$ cat src/rtl/id_dco.sv
// rtl/id_dco.sv - increment/decrement DCO: divide-by-DIV square wave with queued +/-1 clk period corrections
module id_dco #(
  parameter int DIV    = 8,
  parameter int DIV_W  = 4,
  parameter int PEND_W = 3
) (
  input  logic              clk,
  input  logic              reset,
  input  logic              en,
  input  logic              inc,
  input  logic              dec,
  output logic              id_out,
  output logic              id_tick,
  output logic [PEND_W-1:0] pend,
  output logic              sat_err
);

  localparam int SUM_W = PEND_W + 2;
  localparam logic [DIV_W-1:0] L_DIV  = DIV_W'(DIV);
  localparam logic [DIV_W-1:0] L_HALF = DIV_W'(DIV / 2);
  localparam logic signed [SUM_W-1:0] L_PMAX = SUM_W'((2 ** (PEND_W - 1)) - 1);
  localparam logic signed [SUM_W-1:0] L_PMIN = SUM_W'(-(2 ** (PEND_W - 1)));

  logic [DIV_W-1:0]  r_cnt;
  logic [PEND_W-1:0] r_pend;
  logic              r_corr_done;
  logic              r_inc_q;
  logic              r_dec_q;
  logic              r_id_out;
  logic              r_id_tick;
  logic              r_sat_err;

  logic                    w_req_inc;
  logic                    w_req_dec;
  logic                    w_pend_pos;
  logic                    w_pend_neg;
  logic                    w_apply_inc;
  logic                    w_apply_dec;
  logic [1:0]              w_step;
  logic [DIV_W-1:0]        w_sum;
  logic                    w_wrap;
  logic [DIV_W-1:0]        w_cnt_next;
  logic signed [SUM_W-1:0] w_psum;
  logic [PEND_W-1:0]       w_pend_next;
  logic                    w_clamp;

  assign w_req_inc  = inc & ~r_inc_q;
  assign w_req_dec  = dec & ~r_dec_q;
  assign w_pend_neg = r_pend[PEND_W-1];
  assign w_pend_pos = ~r_pend[PEND_W-1] & (|r_pend);

  // Corrections are decided from registered state only, so a new request
  // can never influence the phase in the same cycle it is sampled.
  assign w_apply_inc = en & ~r_corr_done & w_pend_pos;
  assign w_apply_dec = en & ~r_corr_done & w_pend_neg;

  always_comb begin
    w_step = 2'd0;
    if (w_apply_inc) begin
      w_step = 2'd2;
    end else if (w_apply_dec) begin
      w_step = 2'd0;
    end else if (en) begin
      w_step = 2'd1;
    end
  end

  assign w_sum      = r_cnt + DIV_W'(w_step);
  assign w_wrap     = (w_sum >= L_DIV);
  assign w_cnt_next = w_wrap ? (w_sum - L_DIV) : w_sum;

  // Applying a correction always moves pend toward zero, so only a request
  // edge can push the sum past a rail; clamping therefore drops a request.
  always_comb begin
    w_psum = $signed({{2{r_pend[PEND_W-1]}}, r_pend})
           + $signed(SUM_W'(w_req_inc)) - $signed(SUM_W'(w_req_dec))
           - $signed(SUM_W'(w_apply_inc)) + $signed(SUM_W'(w_apply_dec));
    w_pend_next = w_psum[PEND_W-1:0];
    w_clamp     = 1'b0;
    if (w_psum > L_PMAX) begin
      w_pend_next = L_PMAX[PEND_W-1:0];
      w_clamp     = 1'b1;
    end else if (w_psum < L_PMIN) begin
      w_pend_next = L_PMIN[PEND_W-1:0];
      w_clamp     = 1'b1;
    end
  end

  always_ff @(posedge clk) begin
    if (reset) begin
      r_cnt       <= '0;
      r_pend      <= '0;
      r_corr_done <= 1'b0;
      r_inc_q     <= 1'b0;
      r_dec_q     <= 1'b0;
      r_id_out    <= 1'b0;
      r_id_tick   <= 1'b0;
      r_sat_err   <= 1'b0;
    end else begin
      r_cnt       <= w_cnt_next;
      r_pend      <= w_pend_next;
      r_corr_done <= w_wrap ? 1'b0 : (r_corr_done | w_apply_inc | w_apply_dec);
      r_inc_q     <= inc;
      r_dec_q     <= dec;
      r_id_out    <= (w_cnt_next >= L_HALF);
      r_id_tick   <= w_wrap;
      r_sat_err   <= w_clamp;
    end
  end

  assign id_out  = r_id_out;
  assign id_tick = r_id_tick;
  assign pend    = r_pend;
  assign sat_err = r_sat_err;

endmodule
$ cat config.mk
export PLATFORM = asap7
export DESIGN_NAME = id_dco
export DESIGN_NICKNAME = d
export VERILOG_FILES = /design/src/rtl/id_dco.sv
export SDC_FILE = /design/constraint.sdc
export NUM_CORES = 1
export LEC_CHECK = 0
export ABC_AREA = 1
export ABC_CLOCK_PERIOD_IN_PS = 630
export BUFFER_PORTS_ARGS = -buffer_cell BUFx2_ASAP7_75t_R
export CAP_MARGIN = 10
export CORE_MARGIN = 2.5
export CORE_UTILIZATION = 45
export CORNER = TC
export DETAILED_ROUTE_END_ITERATION = 12
export PLACE_DENSITY_LB_ADDON = 0.2
export SYNTH_ARGS = -nofsm -noshare
export SYNTH_HDL_FRONTEND = slang
export SYNTH_SLANG_ARGS = --single-unit
$ cat constraint.sdc
# times in ps, capacitances in fF
create_clock -name clk -period 630 [get_ports clk]
set_input_delay 126 -clock clk [delete_from_list [all_inputs] [get_ports clk]]
set_output_delay 126 -clock clk [all_outputs]
set_load 2 [all_outputs]
* After elaboration in Yosys (flattened, before gate mapping)
Cells that the tools add are included. Widths: inputs -> output; s select.
Operators by class: $add $sub $neg 6, order comparisons 4, mux-type cells 8, bitwise operators 12, reductions and logical operators 3
Operators by type and width (count):
- $and 1x1->1 | 6
- $add 5x2->5 | 1
- $gt 5x3->1 const B | 1
- $lt 5x3->1 const B | 1
- $sub 4x2->5 | 1
- $sub 5x2->5 | 1
- $add 3x2->4 | 1
- $add 4x2->4 | 1
- $ge 4x3->1 const B | 1
- $ge 4x4->1 const B | 1
- $mux 1 | 4
- $mux 2 | 2
- $mux 4 | 1
- $not 1->1 | 4
- $reduce_or 2->1 | 2
- $sub 4x4->4 const B | 1
- $mux 3 | 1
- $reduce_or 3->1 | 1
- $or 1x1->1 | 2
Storage, ports and cells: register bits after elaboration 13, input port bits 5, output and inout bits 6, logic and storage cells 42

* Longest topological paths before layout
Gate-level depths: netlist (run 1).
word-level depth 9, mapped depth 9

* Least setup slack after synthesis (run 1)
OpenSTA, ideal clock, no wires.
path kind input-to-reg, start input port dec, end register r_pend[2] (netlist: pend[2]), arrival time 342.3 ps, data required time 609.3 ps, slack 266.9 ps, cell stages on the path 9, path buffers 0, cell sequence AND2x2 INVx1 NOR3x1 NOR2x1 XOR2x2 FAx1 AOI21x1 XOR2x1 AOI21x1
On the way: longest elaborated chain between the ends 6
RTL lines:
- start, declared | line 11 | input logic dec,
- $and 1x1->1 (*) | line 48 | assign w_req_dec = dec & ~r_dec_q;
- $sub 4x2->5 (*) | line 76 | + $signed(SUM_W'(w_req_inc)) - $signed(SUM_W'(w_req_dec))
- $sub 5x2->5 (*) | line 77 | - $signed(SUM_W'(w_apply_inc)) + $signed(SUM_W'(w_apply_dec));
- $add 5x2->5 (*) | line 77
- $lt 5x3->1 or $gt 5x3->1 (tied branches) | line 83, 80
- $mux 3 or $reduce_or 2->1 (tied branches)
- end signal, assigned | line 101 | r_pend <= w_pend_next;
- end, declared | line 25 | logic [PEND_W-1:0] r_pend;
Mark *: on every way between the ends. The rest lies on a longest branch, timed or not. A chain may end at the register's enable or synchronous reset.

* Final worst setup path (run 1)
start input port en, end register r_pend[2] (netlist: pend[2])
On the way: longest elaborated chain between the ends 6
RTL lines:
- start, declared | line 9 | input logic en,
- $and 1x1->1 (*) | line 54, 55
- $and 1x1->1 | line 54 | assign w_apply_inc = en & ~r_corr_done & w_pend_pos;
- $sub 5x2->5 | line 77
- $add 5x2->5 (*) | line 77
- $lt 5x3->1 or $gt 5x3->1 (tied branches) | line 83, 80
- $mux 3 or $reduce_or 2->1 (tied branches)
Marked as above.

==> results.yml, run 1 <==
final_layout:
  final_common_cell: "BUFx2"
  final_cell_area_um2: 11.0
  areaGrowthSynthToFinish_pct: 19.6
  layout-drive-gt1-share_pct: 30.6
  instances_no_fill: 117
  fin_nets: 93
  most-common-layout-cells: "BUFx2, INVx1, DFFHQNx1, AOI21x1"
  diodes: 0
  final_util_pct: 56.9
cts:
  clk_latency_ps: 41
  cts_root_buffer: "BUFx2"
  htree_levels: 1
  path_clk_slew_ps: 22
  cts_resized: 0
  tritoncts: "built"
  numCtsBuffers: 3
  clkSinkCount: 11
  post_cts.repair.setup_buffers: 0
  clockBufferDepth: 2
  cts_hold_buf: 0
power:
  power_density_nw_per_um2: 9230
  irDropWorstVdd_mv: 2.63
  internal-power_mw: 0.0589
  p_leak_nw: 7.98
  combPwrFrac_pct: 49.7
  p_total_mw: 0.102
  p_sw_share_pct: 42.1
  netSwitchingPower_mw: 0.0428
  power.share.clock_pct: 13.2
  seqPwrFrac_pct: 37.1
synthesis:
  synth_comb_area_leader: "simple AND/OR/NAND/NOR gates"
  yosys.area_share.simple_pct: 29.1
  ys_seq_elements: 11
  synthAdderAreaFrac_pct: 4.43
  synth_compound_area_share_pct: 18.8
  ys_warn_count: 1
  synth_top_area_share_pct: 34.8
  yosys-top-cells-area: "DFFHQNx1, AOI21x1, AND2x2"
  synthCells: 72
  ys_seq_area_share_pct: 34.8
  ys_types: 21
  yosysTopAreaCell: "DFFHQNx1"
  yosys.area_share.xor_xnor_pct: 3.64
  netlist_area_um2: 9.22
  syn-mean-instance-area_um2: 0.128
  syn_nets: 79
setup_path:
  critPathKind: "in2reg"
  cp_slowest_cell: "OR4x1"
  reg2regPathDepth: 9
  arrival_ps: 380
  worst_setup_path_end_kind: "register"
  cpPeakStageDelay_ps: 59
  worstPathCellList: "BUFx2, AND2x2, AOI21x1, NOR2x1, XOR2x2, FAx1, OR4x1, NAND2x1, AOI21x1"
  critPathMaxFanout: 5
  cp.required_ps: 664
  regToRegStartpoint: "pend[2]$_SDFF_PP0_"
  timing.rr.end: "pend[2]$_SDFF_PP0_"
  start_kind: "primary input"
  worst_path_most_repeated_cell: "AOI21x1"
  r2r_setup_slack_ps: 296
timing:
  fin_crit_ps: 346
  slew_violations: 0
  max_slew_margin_pct: 71.1
  finalSetupViolCount: 0
  rsz0062_at_grt: "no"
  worst_slew_pin_slew_ps: 92.4
  setup_tns_ps: 0
  hold_viol_final: 0
  fmax_ghz: 2.89
  finalClockSkew_ps: 2.68
  finalCritPeriodShare_pct: 54.9
flow_run:
  drv_cap: 0
placement:
  place.gp.congestion: 0.473
  dpl.cell_count: 113
  hpwl_um: 127
  portBuffers: 10
  dpl_cell_area_um2: 10.7
routing:
  vias: 582
  detail_route.iter0.violations: 43
  ant_nets: 0
  wirelength_um: 147
  wl_m2_um: 54
  dr.pass1.iters: 2
  wl_per_cell_um: 1.26
  m3_length_um: 66
  vias_per_cell: 4.97
  wl_m4_um: 12
  drc: 0
grt:
  grt_overflow_total: 0
  grt_max_degree: 8
  grt_pass1_wl_um: 254
  grtUsageTotal_pct: 2.27
  grt_pass1_vias: 613
floorplanning:
  initial_core_util_pct: 47.6
  die_h_um: 9.53
  floorplan.die_area_um2: 90.7
  rows: 16
  die_w_um: 9.53
  io_pins: 11
  coreArea_um2: 19.4
hold_path:
  min_from: "id_out$_SDFF_PP0_"
  min_path_type: "reg2reg"
  min_path_cells: 1
  holdPathEnd: "id_out$_SDFF_PP0_"
status:
  status: "complete, no violations"
per-stage QoR:
| step | hold WS (ps) | setup slack [ps] |
|---|---|---|
| after floorplan | 51.7 | 267 |
| after global placement | 53.0 | 240 |
| after detailed placement | 53.7 | 238 |
| after CTS | 53.8 | 285 |
| after global routing | 55.0 | 278 |
| final | 53.8 | 284 |
power groups by stage:
stage	registers (mW)	logic (mW)	clock network (mW)
3_3_place_gp	0.0386	0.0507	0
4_1_cts	0.0378	0.0511	0.0136
6_report	0.0377	0.0505	0.0134
5_1_grt	0.0382	0.0533	0.0148
2_1_floorplan	0.0366	0.0471	0
3_5_place_dp	0.0387	0.0509	0
flip-flops by register name, indices dropped and copies added, names as in the netlist:
register / cells
sat_err: 1
id_tick: 1
r_cnt: 2
pend: 3
r_inc_q: 1
r_dec_q: 1
r_corr_done: 1
id_out: 1
cell type report:
cell class / count / area, um2
Fill cell: 112 / 8.34
Tap cell: 32 / 0.933
Timing Repair Buffer: 10 / 0.729
Multi-Input combinational cell: 46 / 5.16
Clock buffer: 4 / 0.292
Sequential cell: 11 / 3.21
Inverter: 14 / 0.700
logic make-up (layout without fill, tap and decap cells):
logic type,count (synthesis),count (layout)
adders and majority gates,2,2
AOI/OAI and AO/OA,15,15
and+or+nand+nor,27,27
buffers and inverters,15,28
xor gates and xnor gates,2,2
DFF,11,11
cells in the mapped netlist, drive strengths merged:
library cell  count
INV              14
DFFHQN           11
AOI21             9
AND2              7
NAND2             7
AND3              4
NAND3             3
AO21              2
FA                2
NOR2              2
OAI21             2
OR4               2
XOR2              2
AOI211            1
BUF               1
NOR3              1
OA21              1
OR3               1
routing by layer:
metal  share of wire [%]  GRT usage (%)  up-vias
M4                   8.2           1.68       11
M3                    45           3.86       16
M1                     -              -      249
M7                     0              0        -
M5                   8.8           1.79        0
M2                    37           4.03      306
M6                     0              0        0
worst max-delay path by stage:
stage	start	end	slack [ps]
2_1_floorplan	dec	pend[2]$_SDFF_PP0_	267
3_3_place_gp	en	pend[2]$_SDFF_PP0_	240
3_5_place_dp	en	pend[2]$_SDFF_PP0_	238
4_1_cts	en	pend[2]$_SDFF_PP0_	285
5_1_grt	en	pend[2]$_SDFF_PP0_	278
6_report	en	pend[2]$_SDFF_PP0_	284
critical path: cells and delay by family:
family,cells,cell delay [ps]
xor gates and xnor gates,1,37
AOI/OAI and AO/OA,2,35
buffers and inverters,1,20
adders and majority gates,1,37
and+or+nand+nor,4,123
Note: power is estimated with default switching activity, not from simulation.
==> run 2, diff against run 1 <==
Settings changed: ABC_CLOCK_PERIOD_IN_PS 630 to 350.
Clock period 630 ps to 350 ps, I/O delays scaled along.
==> run 2 against run 1 <==
Routed wire length increased by 0.68%. Flip-flop and latch count unchanged. Clock power increased by 77%. First-iteration DRC count shrank 91%. Power rose by 84%. Non-clock buffer count increased by 2. Largest cell class unchanged.
==> results.yml, run 2 (synthesis gave the netlist of run 1 again) <==
status:
  status: "complete, no violations"
grt:
  grt-busiest-layer: "M3"
  grt_overflow_total: 0
  grt_pass1_vias: 613
  use_m4_pct: 1.68
  grt_pass1_wl_um: 254
  use_m2_pct: 4.10
  grtUsagem3_pct: 4.17
  grtUsageTotal_pct: 2.26
  grt_max_degree: 8
power:
  p_leak_nw: 8.28
  irDropWorstVdd_mv: 3.92
  seqPwrFrac_pct: 35.3
  power.share.clock_pct: 12.7
  netSwitchingPower_mw: 0.0773
  internal-power_mw: 0.109
  combPwrFrac_pct: 52.0
  power_density_nw_per_um2: 16700
  p_sw_share_pct: 41.4
floorplanning:
  coreArea_um2: 19.4
  floorplan.die_area_um2: 90.7
  initial_core_util_pct: 47.6
  rows: 16
  io_pins: 11
  die_h_um: 9.53
  die_w_um: 9.53
final_layout:
  fin_nets: 95
  most-common-layout-cells: "BUFx2, INVx1, DFFHQNx1, AOI21x1"
  largest_reg_flops: 3
  areaGrowthSynthToFinish_pct: 21.5
  diodes: 0
  fillerInstances: 110
  layout-drive-gt1-share_pct: 32.2
  final_common_cell: "BUFx2"
timing:
  finalClockSkew_ps: 3.03
  hold_viol_final: 0
  worst_slew_pin_slew_ps: 76.9
  setup_tns_ps: 0
  finalCritPeriodShare_pct: 93.9
  max_slew_margin_pct: 76.0
  finalSetupViolCount: 0
  setup_ws_ps: 21.3
  rsz0062_at_grt: "no"
  slew_violations: 0
  fin_crit_ps: 329
  fmax_ghz: 3.04
routing:
  dr.pass1.iters: 2
  vias_per_cell: 4.96
  vias: 590
  drc: 0
  wl_per_cell_um: 1.24
  wirelength_um: 148
  ant_nets: 0
  detail_route.iter0.violations: 4
setup_path:
  start_kind: "register"
  cp.required_ps: 387
  worst_setup_path_end_kind: "register"
  critPathMaxFanout: 5
  regToRegStartpoint: "pend[2]$_SDFF_PP0_"
  critPathKind: "reg2reg"
  startpoint: "pend[2]$_SDFF_PP0_"
  arrival_ps: 366
placement:
  hpwl_um: 127
  post-place-ws_ps: 21.2
  place.gp.congestion: 0.465
  portBuffers: 10
cts:
  clkSinkCount: 11
  clockBufferDepth: 2
  cts_resized: 0
  cts_root_buffer: "BUFx2"
  numCtsBuffers: 3
  post_cts.repair.setup_buffers: 0
  cts_hold_buf: 0
  tritoncts: "built"
  path_clk_slew_ps: 22
  htree_levels: 1
  clk_latency_ps: 40
flow_run:
  drv_cap: 0
hold_path:
  min_path_type: "in2reg"
  min_from: "reset"
## run 2: final timing paths
check | end | slack, ps | cells past startpoint
max | pend[2]$_SDFF_PP0_ | 21 | 9
min | pend[0]$_SDFF_PP0_ | 42 | 2
max reg2reg | pend[2]$_SDFF_PP0_ | 21 | 9
min reg2reg | id_out$_SDFF_PP0_ | 53 | 1
## run 2: area by class of cell
cell class                 instances  area, um2  area share, %
sequential                        11       3.21           28.6
clock buffer                       4      0.292           2.60
timing repair buffer              12      0.904           8.07
multi-input combinational         46       5.16           46.1
inverter                          14      0.700           6.25
tap                               32      0.933           8.33
## run 2: layer usage
layer  wire length, um  up-vias  part of all wire (%)
M4                  12       10                   8.1
M2                  56      309                    38
M1                   -      253                     -
M6                   0        0                     0
M5                   9        0                   6.1
M7                   0        -                     0
M3                  70       18                    47
## run 2: through the flow
step	hold slack [ps]	cell area (um2)	std cells	util, %	power, mW
final	41.8	11.2	119	57.8	0.187
after global routing	41.2	11.2	119	57.8	0.194
after CTS	42.3	11.2	119	57.8	0.189
after detailed placement	53.7	10.9	115	56.3	0.165
after global placement	53.0	10.9	115	56.3	0.165
after floorplan	51.7	9.21	72	-	0.151
## run 2: power groups by stage
stage	Sequential (mW)	Clock, mW	Combinational [mW]
detailed placement	0.0677	0	0.0975
global route	0.0667	0.0253	0.102
finish	0.0659	0.0237	0.0971
CTS	0.0660	0.0240	0.0985
floorplan	0.0659	0	0.0848
global placement	0.0675	0	0.0971
## run 2: worst max-delay path, stage by stage (launching register included)
cell and delay [ps]:
DFFHQNx1 80, INVx5 20, AOI21x1 17, AOI21x1 27
NOR2x1 20, XOR2x2 38, FAx1 32, OR4x1 58
NAND2x1 20, AOI21x1 13
==> run 3, diff against run 2 <==
Settings changed: ABC_AREA 1 to 0, CTS_CLUSTER_SIZE from default to 16.
==> run 3 against run 2 <==
Routed wire length up 4.7%. Utilization rose by 0.57 points. Worst hold slack better by 5.8 ps. Flip-flop and latch count unchanged. Non-clock buffer count grew 1. Combinational power is 9.9% lower. Via count rose by 1.7%. Fmax is 7.7% higher. Synthesized cell count decreased by 2.8%.
==> results.yml, run 3 <==
routing:
  wl_per_cell_um: 1.35
  vias_per_cell: 5.22
  dr.pass1.iters: 4
  vias: 600
  ant_nets: 0
  wirelength_um: 155
  drc: 0
  detail_route.iter0.violations: 12
synthesis:
  synth_compound_area_share_pct: 20.7
  ys_types: 30
  synth_top_area_share_pct: 31.7
  yosys.area_share.xor_xnor_pct: 4.76
  ys_seq_area_share_pct: 31.7
  synthCells: 70
  yosysTopAreaCell: "DFFHQNx1"
  ys_warn_count: 1
  syn_nets: 77
  synthAdderAreaFrac_pct: 4.03
  synth_comb_area_leader: "simple AND/OR/NAND/NOR gates"
  ys_seq_elements: 11
  syn-mean-instance-area_um2: 0.145
  synth_most_common_cell: "DFFHQNx1"
  synth_ff_type: "DFFHQNx1"
  synth_common_cells: "DFFHQNx1, INVx1, AND2x2"
  yosys.area_share.simple_pct: 29.1
  synthArstFlopShare_pct: 0
  netlist_area_um2: 10.1
  yosys-top-cells-area: "DFFHQNx1, XNOR2x2, AO31x2"
status:
  status: "complete, no violations"
power:
  irDropWorstVdd_mv: 3.99
  power_density_nw_per_um2: 14500
  p_leak_nw: 9.21
  p_total_mw: 0.172
final_layout:
  final_common_cell: "BUFx2"
  diodes: 0
  largest_reg_flops: 3
  most-common-layout-cells: "BUFx2, DFFHQNx1, INVx1, AND2x2"
  areaGrowthSynthToFinish_pct: 17.1
  layout-drive-gt1-share_pct: 49.4
  fin_nets: 91
  fillerInstances: 121
timing:
  fmax_ghz: 3.28
  fin_crit_ps: 305
  finalCritPeriodShare_pct: 87.2
  setup_tns_ps: 0
  slew_violations: 0
  max_slew_margin_pct: 78.1
  hold_viol_final: 0
  rsz0062_at_grt: "no"
  finalClockSkew_ps: 2.98
  worst_slew_pin_slew_ps: 70.2
  finalSetupViolCount: 0
setup_path:
  startpoint: "r_corr_done$_SDFF_PP0_"
  critPathKind: "reg2reg"
  r2r_setup_slack_ps: 45
  arrival_ps: 335
  start_kind: "register"
  regToRegStartpoint: "r_corr_done$_SDFF_PP0_"
  critPathMaxFanout: 4
  cp.required_ps: 380
  worst_setup_path_end_kind: "register"
cts:
  path_clk_slew_ps: 21
  cts_resized: 0
  clockBufferDepth: 2
  htree_levels: 1
  numCtsBuffers: 3
  clkSinkCount: 11
  cts_hold_buf: 0
  clk_latency_ps: 41
  cts_root_buffer: "BUFx2"
  post_cts.repair.setup_buffers: 0
  tritoncts: "built"
floorplanning:
  rows: 16
  floorplan.die_area_um2: 94.9
  initial_core_util_pct: 49.9
  io_pins: 11
  die_h_um: 9.74
  coreArea_um2: 20.3
  die_w_um: 9.74
grt:
  grt_overflow_total: 0
  grt_pass1_wl_um: 266
  grt_max_degree: 7
  grtUsageTotal_pct: 2.17
  grt_pass1_vias: 630
placement:
  portBuffers: 10
  hpwl_um: 128
  place.gp.congestion: 0.451
flow_run:
  drv_cap: 0
hold_path:
  min_from: "reset"
  min_path_type: "in2reg"
## run 3: cells by family after synthesis
group                      count (synthesis)
adders and majority gates                  2
AOI/OAI and AO/OA                         14
xor gates and xnor gates                   3
buffers and inverters                     13
DFF                                       11
and+or+nand+nor                           27
## run 3: final timing paths
check	endpoint	cells after the start
min reg2reg	r_cnt[0]$_SDFF_PP0_	2
max reg2reg	pend[1]$_SDFF_PP0_	7
min	sat_err$_SDFF_PP0_	2
max	pend[1]$_SDFF_PP0_	7
## run 3: area by class of cell
cell class,count,area [um2],share of cell area [%]
inverters,9,0.496,4.18
multi-input cells,46,5.93,50.1
clock buffers,4,0.292,2.46
well taps,32,0.933,7.87
repair buffers,13,0.991,8.36
flip-flops and latches,11,3.21,27.1
## run 3: critical path, cell delays in order (launching register included)
cell      delay, ps
DFFHQNx1         70
NAND3x2          26
OR2x2            30
XNOR2x2          38
FAx1             39
AO31x2           39
OA31x2           27
OA211x2          26
## run 3: stage by stage
step | instances | instance area (um2) | hold slack (ps) | util (%) | setup slack, ps
CTS | 115 | 11.9 | 46.6 | 58.4 | 42.9
floorplan | 70 | 10.1 | 63.6 | - | 16.8
global placement | 111 | 11.6 | 65.4 | 57.0 | 13.7
detailed placement | 111 | 11.6 | 65.8 | 57.0 | 13.5
finish | 115 | 11.9 | 47.6 | 58.4 | 44.7
global route | 115 | 11.9 | 46.3 | 58.4 | 34.9
## run 3: power breakdown
part           switching [mW]  leakage, nW  internal, mW
Clock                  0.0130        0.273        0.0116
Sequential            0.00739         2.47        0.0522
Combinational          0.0456         6.46        0.0419
Total                  0.0660         9.21         0.106
## run 3: routing by layer
metal	vias to the layer above	wire length, um	global-route usage [%]
M4	12	14	1.58
M2	319	59	3.86
M1	253	-	-
M7	-	0	0
M5	0	12	1.52
M6	0	0	0
M3	16	68	3.79
